==> src/rtl/code_display_pkg.sv <==
// Shared constants, 7-segment table and key classification for the code entry display.
package code_display_pkg;

  localparam logic [3:0] GLYPH_DASH  = 4'hA;
  localparam logic [3:0] GLYPH_BLANK = 4'hB;
  localparam logic [4:0] KEY_BS      = 5'd10;
  localparam logic [4:0] KEY_CLR     = 5'd11;
  localparam logic [4:0] KEY_MAX_DIG = 5'd9;

  // Segment bits are {a,b,c,d,e,f,g,dp}, active high; A is the dash, B..F are blank.
  localparam logic [7:0] SEG_TABLE [16] = '{
    8'hFC, 8'h60, 8'hDA, 8'hF2, 8'h66, 8'hB6, 8'hBE, 8'hE0,
    8'hFE, 8'hF6, 8'h02, 8'h00, 8'h00, 8'h00, 8'h00, 8'h00
  };

  typedef enum logic [1:0] {
    KC_NONE  = 2'd0,
    KC_DIGIT = 2'd1,
    KC_BS    = 2'd2,
    KC_CLR   = 2'd3
  } key_class_e;

  typedef struct packed {
    logic       valid;
    logic [4:0] value;
  } key_evt_t;

  function automatic key_class_e classify_key(input key_evt_t key);
    key_class_e kc;
    kc = KC_NONE;
    if (key.valid) begin
      if (key.value <= KEY_MAX_DIG)  kc = KC_DIGIT;
      else if (key.value == KEY_BS)  kc = KC_BS;
      else if (key.value == KEY_CLR) kc = KC_CLR;
    end
    return kc;
  endfunction

endpackage

==> src/rtl/code_display_if.sv <==
// Keypad, entry-status and display signals of code_display.
interface code_display_if #(
  parameter int unsigned DIGITS = 6,
  parameter int unsigned CW     = $clog2(DIGITS + 1)
) ();

  logic                  key_valid;
  logic [4:0]            key_value;
  logic                  clear;
  logic                  mask_en;
  logic [4*DIGITS-1:0]   code;
  logic [CW-1:0]         count;
  logic                  full;
  logic                  done;
  logic [7:0]            seg;
  logic [DIGITS-1:0]     an;

  modport master (
    output key_valid, key_value, clear, mask_en,
    input  code, count, full, done, seg, an
  );

  modport slave (
    input  key_valid, key_value, clear, mask_en,
    output code, count, full, done, seg, an
  );

endinterface

==> src/rtl/code_display_seg7_decode.sv <==
// Glyph to active-high 7-segment pattern lookup.
module seg7_decode
  import code_display_pkg::*;
(
  input  logic [3:0] glyph,
  output logic [7:0] seg_c
);

  always_comb begin
    seg_c = SEG_TABLE[glyph];
  end

endmodule

==> src/rtl/code_display.sv <==
// Code entry buffer with multiplexed 7-segment display scan and optional masking.
module code_display
  import code_display_pkg::*;
#(
  parameter int unsigned DIGITS   = 6,
  parameter int unsigned SCAN_DIV = 1000,
  parameter int unsigned CW       = $clog2(DIGITS + 1)
) (
  input  logic           clk,
  input  logic           reset,
  code_display_if.slave  bus
);

  localparam int unsigned CODE_W = 4 * DIGITS;
  localparam int unsigned PW     = (SCAN_DIV > 1) ? $clog2(SCAN_DIV) : 1;
  localparam int unsigned IW     = $clog2(DIGITS);

  logic [1:0]         rst_sync;
  logic               rst_int_n;

  logic [CODE_W-1:0]  code_q, code_n;
  logic [CW-1:0]      count_q, count_n;
  logic               full_q, full_n;
  logic               done_q, done_n;
  logic [PW-1:0]      presc_q, presc_n;
  logic [IW-1:0]      idx_q, idx_n;
  logic [DIGITS-1:0]  an_q, an_n;
  logic [7:0]         seg_q, seg_n;

  key_evt_t           key;
  key_class_e         kc;
  logic               clr_hit, dig_wr, bs_wr;
  int unsigned        wr_pos, bs_pos;

  logic               tick;
  logic               entered;
  logic [3:0]         nibble;
  logic [3:0]         glyph_c;
  logic [7:0]         seg_c;

  // Assertion is immediate; release reaches the state registers two edges later.
  always_ff @(posedge clk or negedge reset) begin
    if (!reset) rst_sync <= 2'b00;
    else        rst_sync <= {rst_sync[0], 1'b1};
  end

  assign rst_int_n = rst_sync[1];

  always_ff @(posedge clk or negedge rst_int_n) begin
    if (!rst_int_n) begin
      code_q  <= {DIGITS{GLYPH_DASH}};
      count_q <= '0;
      full_q  <= 1'b0;
      done_q  <= 1'b0;
      presc_q <= '0;
      idx_q   <= '0;
      an_q    <= '1;
      seg_q   <= 8'h00;
    end else begin
      code_q  <= code_n;
      count_q <= count_n;
      full_q  <= full_n;
      done_q  <= done_n;
      presc_q <= presc_n;
      idx_q   <= idx_n;
      an_q    <= an_n;
      seg_q   <= seg_n;
    end
  end

  assign key = '{valid: bus.key_valid, value: bus.key_value};
  assign kc  = classify_key(key);

  // Entry buffer: clear beats any simultaneous key; digits fill from the MS nibble.
  always_comb begin
    code_n  = code_q;
    count_n = count_q;
    done_n  = 1'b0;
    clr_hit = bus.clear || (kc == KC_CLR);
    dig_wr  = !bus.clear && (kc == KC_DIGIT) && (count_q != CW'(DIGITS));
    bs_wr   = !bus.clear && (kc == KC_BS) && (count_q != '0);
    wr_pos  = DIGITS - 1 - 32'(count_q);
    bs_pos  = DIGITS - 32'(count_q);

    if (clr_hit) begin
      code_n  = {DIGITS{GLYPH_DASH}};
      count_n = '0;
    end else if (dig_wr) begin
      for (int unsigned i = 0; i < DIGITS; i++) begin
        if (i == wr_pos) code_n[4*i +: 4] = key.value[3:0];
      end
      count_n = count_q + CW'(1);
      done_n  = (count_q == CW'(DIGITS - 1));
    end else if (bs_wr) begin
      for (int unsigned i = 0; i < DIGITS; i++) begin
        if (i == bs_pos) code_n[4*i +: 4] = GLYPH_DASH;
      end
      count_n = count_q - CW'(1);
    end

    full_n = (count_n == CW'(DIGITS));
  end

  // Glyph for the position currently indexed by the scan.
  always_comb begin
    entered = (32'(idx_q) + 32'(count_q)) >= DIGITS;
    nibble  = code_q[{idx_q, 2'b00} +: 4];
    if (bus.mask_en) glyph_c = entered ? GLYPH_DASH : GLYPH_BLANK;
    else             glyph_c = entered ? nibble : GLYPH_DASH;
  end

  seg7_decode u_seg7_decode (
    .glyph (glyph_c),
    .seg_c (seg_c)
  );

  // Scan: select and segments load together on the prescaler terminal count.
  always_comb begin
    tick    = (presc_q == PW'(SCAN_DIV - 1));
    presc_n = tick ? '0 : presc_q + PW'(1);
    idx_n   = idx_q;
    an_n    = an_q;
    seg_n   = seg_q;
    if (tick) begin
      idx_n = (idx_q == IW'(DIGITS - 1)) ? '0 : idx_q + IW'(1);
      an_n  = ~(DIGITS'(1) << idx_q);
      seg_n = seg_c;
    end
  end

  assign bus.code  = code_q;
  assign bus.count = count_q;
  assign bus.full  = full_q;
  assign bus.done  = done_q;
  assign bus.an    = an_q;
  assign bus.seg   = seg_q;

endmodule
==> src/flat_wrapper.sv <==
// flat-port wrapper written by rule: the top's interface ports become plain ports
module code_display_flat import code_display_pkg::*;
#(
  parameter int unsigned DIGITS   = 6,
  parameter int unsigned SCAN_DIV = 1000,
  parameter int unsigned CW       = $clog2(DIGITS + 1)
)
  (clk, reset, bus_key_valid, bus_key_value, bus_clear, bus_mask_en, bus_code, bus_count, bus_full, bus_done, bus_seg, bus_an);
  code_display_if #(.DIGITS(DIGITS), .CW(CW)) bus_i ();
  input  logic clk;
  input  logic reset;
  input wire logic [$bits(bus_i.key_valid)-1:0] bus_key_valid;
  input wire logic [$bits(bus_i.key_value)-1:0] bus_key_value;
  input wire logic [$bits(bus_i.clear)-1:0] bus_clear;
  input wire logic [$bits(bus_i.mask_en)-1:0] bus_mask_en;
  output wire logic [$bits(bus_i.code)-1:0] bus_code;
  output wire logic [$bits(bus_i.count)-1:0] bus_count;
  output wire logic [$bits(bus_i.full)-1:0] bus_full;
  output wire logic [$bits(bus_i.done)-1:0] bus_done;
  output wire logic [$bits(bus_i.seg)-1:0] bus_seg;
  output wire logic [$bits(bus_i.an)-1:0] bus_an;
  assign bus_i.key_valid = bus_key_valid;
  assign bus_i.key_value = bus_key_value;
  assign bus_i.clear = bus_clear;
  assign bus_i.mask_en = bus_mask_en;
  assign bus_code = bus_i.code;
  assign bus_count = bus_i.count;
  assign bus_full = bus_i.full;
  assign bus_done = bus_i.done;
  assign bus_seg = bus_i.seg;
  assign bus_an = bus_i.an;
  code_display #(.DIGITS(DIGITS), .SCAN_DIV(SCAN_DIV), .CW(CW)) u_core (.clk(clk), .reset(reset), .bus(bus_i));
endmodule
==> config.mk <==
export PLATFORM = asap7
export DESIGN_NAME = code_display_flat
export DESIGN_NICKNAME = d
export VERILOG_FILES = /design/src/rtl/code_display_pkg.sv /design/src/rtl/code_display_if.sv /design/src/rtl/code_display_seg7_decode.sv /design/src/rtl/code_display.sv /design/src/flat_wrapper.sv
export SDC_FILE = /design/constraint.sdc
export NUM_CORES = 1
export LEC_CHECK = 0
export ABC_AREA = 1
export BUFFER_PORTS_ARGS = -buffer_cell BUFx2_ASAP7_75t_R
export CORE_MARGIN = 2
export CORE_UTILIZATION = 45
export CORNER = TC
export DETAILED_ROUTE_END_ITERATION = 12
export PLACE_DENSITY = 0.63
export RECOVER_POWER = 50
export SLEW_MARGIN = 20
export SYNTH_ARGS = -nofsm -noshare
export SYNTH_HDL_FRONTEND = slang
export SYNTH_SLANG_ARGS = --single-unit
export TNS_END_PERCENT = 1
==> constraint.sdc <==
# times in ps, capacitances in fF
create_clock -name clk -period 420 [get_ports clk]
set_clock_uncertainty 15 [all_clocks]
set_input_delay 42 -clock clk [delete_from_list [all_inputs] [get_ports clk]]
set_output_delay 42 -clock clk [all_outputs]
set_load 2 [all_outputs]
==> reports/qor.yml, run 1 <==
pwr:
  power.total_mw: 0.284
  p_leak_nw: 46.8
  power_frac_clock: 0.433
  internal_power_mw: 0.193
  power.density_nw_per_um2: 4600
  p_comb_frac: 0.158
  peakVddDrop_uv: 1910
  p_seq_frac: 0.410
  switchingPower_mw: 0.0914
  p_sw_frac: 0.322
synth:
  ys_ff_latch: 57
  ys_top_cells_by_count: "NAND2x1 (69), INVx1 (65), DFFASRHQNx1 (57)"
  synthArstFlopShare: 1.00
  syn-instance-count: 392
  ys_seq_area_frac: 0.415
  synth.most_common_cell: "NAND2x1"
  ys_top_cells_by_area: "DFFASRHQNx1 (42%), NAND2x1 (12%), OAI21x1 (11%)"
  synth_flop_cell: "DFFASRHQNx1"
  syn_area_um2: 52.0
  synth_top_area_share: 0.415
  ys_warn_count: 1
  avgSynthCellArea_um2: 0.133
  yosysTopAreaCell: "DFFASRHQNx1"
  yosys.cell_types.count: 37
sta:
  fin_crit_ps: 375
  tightest_slew_ps: 434
  post-route-period-util: 0.892
  setup_viol: 0
  tns_ps: 0
  fmax_mhz: 2670
  slew_headroom: -0.355
  rsz0062_at_grt: "no"
  worst_slack_ps: 45.3
  holdWs_ps: 10.0
  finalHoldViolCount: 0
  slew_viol_final: 44
route:
  drtIter0Drc: 109
  drc: 0
  drtAntennaViolNets: 0
  dr.pass1.iters: 3
  drt-vias-per-instance: 5.95
  vias: 3508
  routedWlPerCell_um: 1.66
  totalWireLength_um: 977
min_path:
  min_from: "bus_key_value[0]"
  hold_class: "input port to register"
clocking:
  cts-root-buf: "BUFx4"
  clk_latency_ps: 61
  cts_max_path_buffers: 2
  cts_setup_buffers: 0
  cts_max_level: 3
  cts.sinks: 57
  cts_tree: "built"
  clkTransAtPathRegs_ps: 19
  cts_buffers: 9
final_layout:
  layout-drive-gt1-share: 0.211
  nets: 519
  area_delta_synth_final_pct: 18.8
  n_fill_cell: 662
  num_antenna_cells: 0
  fin_cells: 590
  final_cell_area_um2: 61.8
  utilization: 0.549
global_routing:
  grt_util_all_layers: 0.0580
  grt_pass1_wl_um: 1610
  grt_use_m4: 0.0262
  top_usage_layer: "M2"
  grt.overflow.total: 0
  use_m3: 0.109
  first_global_vias: 3256
  grt_max_degree: 44
  grtUsagem2: 0.131
worst_setup_path:
  startpoint: "u_core.bus.count[2]"
  critical_path_required_ps: 446
  end_kind: "register"
  critPathLaunchType: "register"
  arrival_ps: 401
  critPathKind: "register to register"
  cp_max_fo: 8
  reg2reg_from: "u_core.bus.count[2]"
die:
  initial_core_util: 0.462
  die_x_um: 14.8
  die_area_um2: 218
  core_um2: 113
  rows: 39
  die_h_um: 14.8
  io_pins: 53
place:
  place_area_um2: 59.9
  hpwl_um: 783
  dpl_worst_slack_ps: 45.7
  numPortBuffers: 51
  place_inst: 572
  gp_congestion: 0.571
status:
  violations: "slew limit"
  status: "finished with violations"
job:
  max_cap_violations: 0
worst paths after layout:
kind / slack (ps) / end / cells after the start
worst max-delay path: 45 / u_core.bus.code[3] / 8
worst min-delay path: 10 / u_core.bus.code[0] / 5
worst max register to register: 45 / u_core.bus.code[3] / 8
worst min register to register: 33 / u_core.rst_sync[1] / 1
max in group asynchronous: 88 / u_core.bus.full / 2
min in group asynchronous: 16 / u_core.rst_sync[1] / 5
cell type report:
class	count	area [um2]	area share
clock buffer	12	1.47	0.0238
clock inverter	2	0.146	0.00236
inverter	74	3.44	0.0557
multi-input combinational	250	26.0	0.421
sequential	57	21.6	0.350
tap	78	2.27	0.0368
tie	59	2.58	0.0418
timing repair buffer	58	4.26	0.0689
worst max-delay path, cell delays in order (launching register included):
cell and delay, ps:
DFFASRHQNx1 92, INVx1 53, NOR2x1 26, OR3x1 42
NAND2x2 29, INVx3 10, OAI21x1 43, NOR2x1 25
AOI21x1 16
cell families after synthesis:
family / after synthesis / synth area share
buffers and inverters: 83 / 0.0832
and+or+nand+nor: 154 / 0.283
AOI/OAI and AO/OA: 91 / 0.202
DFF: 57 / 0.415
other: 2 / 0.00168
xor gates and xnor gates: 5 / 0.0154
what timing repair did:
item                                   in CTS  in global routing
hold buffers                                4                  0
endpoints found under the hold margin       2                  0
resized for setup                           0                  0
power by group through the flow:
stage          combinational, mW  sequential, mW  clock, mW
2_1_floorplan             0.0347           0.119          0
3_3_place_gp              0.0446           0.119          0
4_1_cts                   0.0454           0.116      0.125
6_report                  0.0448           0.116      0.123
5_1_grt                   0.0480           0.116      0.131
3_5_place_dp              0.0447           0.119          0
routing by layer:
layer	vias up	wire, um	share of wire
M7	-	0	0
M4	38	86	0.088
M5	0	31	0.032
M2	1926	408	0.42
M1	1390	-	-
M3	154	451	0.46
M6	0	0	0
cells in the final DEF, fill, tap and decap left out, types with 6 or more instances in the layout:
cell type    count
INVx1           66
DFFASRHQNx1     57
BUFx4            9
NAND2x2          6
BUFx2           56
AOI21x1         24
OAI21x1         47
NAND2x1         69
TIEHIx1         58
NOR2x1          48
AND3x1           7
AO21x1           8
state kept, by name (all words and copies together) (netlist names):
name and count:
u_core.bus.code 24, u_core.presc_q 10, u_core.bus.an 6, u_core.bus.full 1
u_core.bus.done 1, u_core.rst_sync 2, u_core.idx_q 3, u_core.bus.seg 7
u_core.bus.count 3
Power figures use the tool's default switching activity.
==> run 2, diff against run 1 <==
--- a/config.mk
+++ b/config.mk
@@ -10,6 +10,7 @@
 export CORE_MARGIN = 2
 export CORE_UTILIZATION = 45
 export CORNER = TC
+export CTS_BUF_LIST = BUFx4_ASAP7_75t_R BUFx8_ASAP7_75t_R
 export DETAILED_ROUTE_END_ITERATION = 12
 export PLACE_DENSITY = 0.63
 export RECOVER_POWER = 50
==> run 2 against run 1 <==
Net effect: the run still ends with slew limit unresolved; clock power shrank 7%; wire length is the same; flip-flop and latch count did not move; first-iteration DRC count unchanged; register-to-register slack about the same.
==> reports/qor.yml, run 2 (same netlist as run 1, synthesis figures left out) <==
status:
  status: "finished with violations"
  violations: "slew limit"
final_layout:
  final_cell_mix: "NAND2x1 (69), INVx1 (66), TIEHIx1 (58), DFFASRHQNx1 (57), BUFx2 (56)"
  fin_cells: 590
  largest_reg_flops: 24
  utilization: 0.547
  final_cell_area_um2: 61.6
  num_antenna_cells: 0
  nets: 519
  layout-drive-gt1-share: 0.211
  final_common_cell: "NAND2x1"
  area_delta_synth_final_pct: 18.5
worst_setup_path:
  arrival_ps: 401
  critPathKind: "register to register"
  end_kind: "register"
  cp_max_fo: 8
  critical_path_required_ps: 446
  critPathLaunchType: "register"
place:
  dpl_worst_slack_ps: 45.7
  gp_congestion: 0.571
  place_inst: 572
  numPortBuffers: 51
  hpwl_um: 783
  place_area_um2: 59.9
global_routing:
  grt_pass1_wl_um: 1610
  grt_util_all_layers: 0.0580
  first_global_vias: 3256
  grt.overflow.total: 0
  grt_max_degree: 44
clocking:
  cts-root-buf: "BUFx4"
  clkTransAtPathRegs_ps: 19
  cts_setup_buffers: 0
  cts.sinks: 57
  cts_max_path_buffers: 2
  cts_max_level: 3
  clk_latency_ps: 61
  cts_resized: 0
  cts_buffers: 9
  cts_tree: "built"
sta:
  setup_viol: 0
  post-route-period-util: 0.892
  fin_crit_ps: 375
  tns_ps: 0
  worst_slack_ps: 45.3
  finalHoldViolCount: 0
  slew_headroom: -0.355
  rsz0062_at_grt: "no"
  slew_viol_final: 44
  fmax_mhz: 2670
  holdWs_ps: 10.0
  tightest_slew_ps: 434
job:
  max_cap_violations: 0
pwr:
  peakVddDrop_uv: 1550
  p_seq_frac: 0.423
  p_comb_frac: 0.163
  p_sw_frac: 0.333
  p_leak_nw: 46.6
  switchingPower_mw: 0.0914
  power_frac_clock: 0.413
  power.density_nw_per_um2: 4460
  power.total_mw: 0.275
  internal_power_mw: 0.183
route:
  drtAntennaViolNets: 0
  drt-vias-per-instance: 5.95
  vias: 3508
  totalWireLength_um: 977
  dr.pass1.iters: 3
  drc: 0
  drtIter0Drc: 109
  routedWlPerCell_um: 1.66
die:
  die_h_um: 14.8
  initial_core_util: 0.462
  rows: 39
  io_pins: 53
  die_x_um: 14.8
  core_um2: 113
  die_area_um2: 218
min_path:
  hold_class: "input port to register"
[run 2: cell types whose count changed in the layout (fill, tap and decap cells not counted), sizes merged]
cell  before  now
INV       76   77
BUF       70   69
[run 2: critical path: stages (launching register included)]
cell         delay (ps)
DFFASRHQNx1          92
INVx1                53
NOR2x1               26
OR3x1                42
NAND2x2              29
INVx3                10
OAI21x1              43
NOR2x1               25
AOI21x1              16
[run 2: cell type report]
class	instances	area [um2]
Multi-Input combinational cell	250	26.0
Tap cell	78	2.27
Sequential cell	57	21.6
Fill cell	662	51.0
Tie cell	59	2.58
Clock inverter	3	0.204
Inverter	74	3.44
Clock buffer	11	1.27
Timing Repair Buffer	58	4.26
[run 2: power by group through the flow]
stage	Sequential (mW)	Clock (mW)	Combinational, mW
2_1_floorplan	0.119	0	0.0347
3_3_place_gp	0.119	0	0.0446
3_5_place_dp	0.119	0	0.0447
4_1_cts	0.116	0.116	0.0454
5_1_grt	0.116	0.121	0.0480
6_report	0.116	0.114	0.0448
[run 2: path summary, 6_finish.rpt]
| kind | startpoint | endpoint | slack (ps) | depth (start not counted) |
|---|---|---|---|---|
| max | u_core.bus.count[2] | u_core.bus.code[3] | 45 | 8 |
| min | bus_key_value[0] | u_core.bus.code[0] | 10 | 5 |
| max reg2reg | u_core.bus.count[2] | u_core.bus.code[3] | 45 | 8 |
| min reg2reg | u_core.rst_sync[0] | u_core.rst_sync[1] | 33 | 1 |
| max in group asynchronous | u_core.rst_sync[1] | u_core.bus.full | 88 | 2 |
| min in group asynchronous | reset | u_core.rst_sync[1] | 16 | 5 |
[run 2: timing repair]
action                                  CTS  global route
endpoints found under the setup margin    0             0
hold buffers                              4             0
endpoints found under the hold margin     2             0
[run 2: layer usage]
layer,wire (um),share of wire,GRT usage,vias up
M4,86,0.088,0.0262,38
M1,-,-,-,1390
M6,0,0,0,0
M2,408,0.42,0.131,1926
M3,451,0.46,0.109,154
M7,0,0,0,-
M5,31,0.032,0.0177,0
==> run 3, diff against run 2 <==
--- a/config.mk
+++ b/config.mk
@@ -8,11 +8,11 @@
 export ABC_AREA = 1
 export BUFFER_PORTS_ARGS = -buffer_cell BUFx2_ASAP7_75t_R
 export CORE_MARGIN = 2
-export CORE_UTILIZATION = 45
+export CORE_UTILIZATION = 35
 export CORNER = TC
 export CTS_BUF_LIST = BUFx4_ASAP7_75t_R BUFx8_ASAP7_75t_R
 export DETAILED_ROUTE_END_ITERATION = 12
-export PLACE_DENSITY = 0.63
+export PLACE_DENSITY = 0.52
 export RECOVER_POWER = 50
 export SLEW_MARGIN = 20
 export SYNTH_ARGS = -nofsm -noshare
==> run 3 against run 2 <==
Net effect: the flow now finishes without violations; maximum frequency down 3.6%; register-to-register slack worse by 14 ps; wire length up 9.3%; first-iteration DRC count down 19%; critical path type unchanged; largest cell class unchanged.
==> reports/qor.yml, run 3 (same netlist as run 1, synthesis figures left out) <==
place:
  gp_congestion: 0.544
  numPortBuffers: 51
  dpl_worst_slack_ps: 41.3
  place_area_um2: 60.4
  hpwl_um: 850
sta:
  fmax_mhz: 2570
  slew_headroom: 0.103
  setup_viol: 0
  finalHoldViolCount: 0
  fin_crit_ps: 389
  tightest_slew_ps: 287
  slew_viol_final: 0
  worst_slack_ps: 31.2
  tns_ps: 0
  rsz0062_at_grt: "no"
  post-route-period-util: 0.926
clocking:
  clk_latency_ps: 63
  ctsHoldBuffers: 4
  cts_max_level: 3
  cts_resized: 0
  cts_setup_buffers: 0
  cts_buffers: 9
  cts_tree: "built"
  cts-root-buf: "BUFx4"
  clkTransAtPathRegs_ps: 20
  cts_max_path_buffers: 2
  cts.sinks: 57
final_layout:
  layout-drive-gt1-share: 0.217
  nets: 521
  final_cell_mix: "NAND2x1 (69), INVx1 (65), TIEHIx1 (58), DFFASRHQNx1 (57), BUFx2 (56)"
  final_cell_area_um2: 62.1
  num_antenna_cells: 0
  largest_reg_flops: 24
  area_delta_synth_final_pct: 19.3
  final_common_cell: "NAND2x1"
worst_setup_path:
  critPathLaunchType: "register"
  reg2reg_slack_ps: 31
  arrival_ps: 416
  critical_path_required_ps: 447
  cp_max_fo: 8
  critPathKind: "register to register"
  end_kind: "register"
min_path:
  hold_class: "input port to register"
job:
  max_cap_violations: 0
pwr:
  power.total_mw: 0.274
  p_leak_nw: 46.9
  power.density_nw_per_um2: 4420
  peakVddDrop_uv: 1530
die:
  rows: 44
  core_um2: 144
  io_pins: 53
  die_h_um: 16.2
  initial_core_util: 0.362
  die_x_um: 16.2
  die_area_um2: 262
route:
  routedWlPerCell_um: 1.77
  vias: 3499
  drtAntennaViolNets: 0
  drtIter0Drc: 88
  dr.pass1.iters: 4
  drt-vias-per-instance: 5.80
  drc: 0
  totalWireLength_um: 1070
global_routing:
  grt_util_all_layers: 0.0521
  grt.overflow.total: 0
  first_global_vias: 3337
  grt_max_degree: 56
  grt_pass1_wl_um: 1730
status:
  status: "finished, final reports clean"
==> run 3: changes by cell type in the layout (fill, tap and decap cells not counted), sizes merged <==
cell / before / now
INV: 77 / 79
BUF: 69 / 70
==> run 3: stage by stage <==
stage	utilization	instances	hold slack, ps
4_1_cts	0.433	603	6.46
6_report	0.432	603	9.70
3_3_place_gp	0.421	584	19.4
3_5_place_dp	0.421	584	19.8
5_1_grt	0.432	603	6.21
2_1_floorplan	-	449	5.84
==> run 3: worst paths after layout <==
kind	startpoint	endpoint	cells after the start
setup / recovery	u_core.bus.count[0]	u_core.bus.code[3]	9
hold / removal	bus_key_value[0]	u_core.bus.code[0]	5
setup reg to reg	u_core.bus.count[0]	u_core.bus.code[3]	9
hold reg to reg	u_core.rst_sync[0]	u_core.rst_sync[1]	1
max in group asynchronous	u_core.rst_sync[1]	u_core.bus.an[4]	2
min in group asynchronous	reset	u_core.rst_sync[0]	5
==> run 3: critical path, stage by stage (launching register included) <==
cell and delay (ps):
DFFASRHQNx1 84, INVx1 51, NOR2x1 34, NAND2x1 30, NAND2x2 25, NAND2x2 36, INVx3 10, OAI21x1 41
NOR2x1 25, AOI21x1 16
==> run 3: power breakdown <==
group,leakage (nW),total [mW],internal [mW],switching [mW]
clock network,1.72,0.113,0.0510,0.0622
registers,9.37,0.116,0.114,0.00249
logic,35.8,0.0452,0.0128,0.0323
total,46.9,0.274,0.177,0.0970
==> run 3: metal layers <==
layer | wire [um] | vias to the layer above | GRT usage
M5 | 40 | 0 | 0.0228
M7 | 0 | - | 0
M3 | 532 | 124 | 0.104
M1 | - | 1395 | -
M6 | 0 | 0 | 0
M2 | 431 | 1941 | 0.110
M4 | 63 | 39 | 0.0174
==> run 3: area by class of cell <==
class                      count  area (um2)
inverter                      74        3.43
clock buffer                  10        1.09
clock inverter                 5       0.379
tie                           59        2.58
fill                         778        81.6
sequential                    57        21.6
multi-input combinational    250        26.0
tap                           88        2.57
timing repair buffer          60        4.43
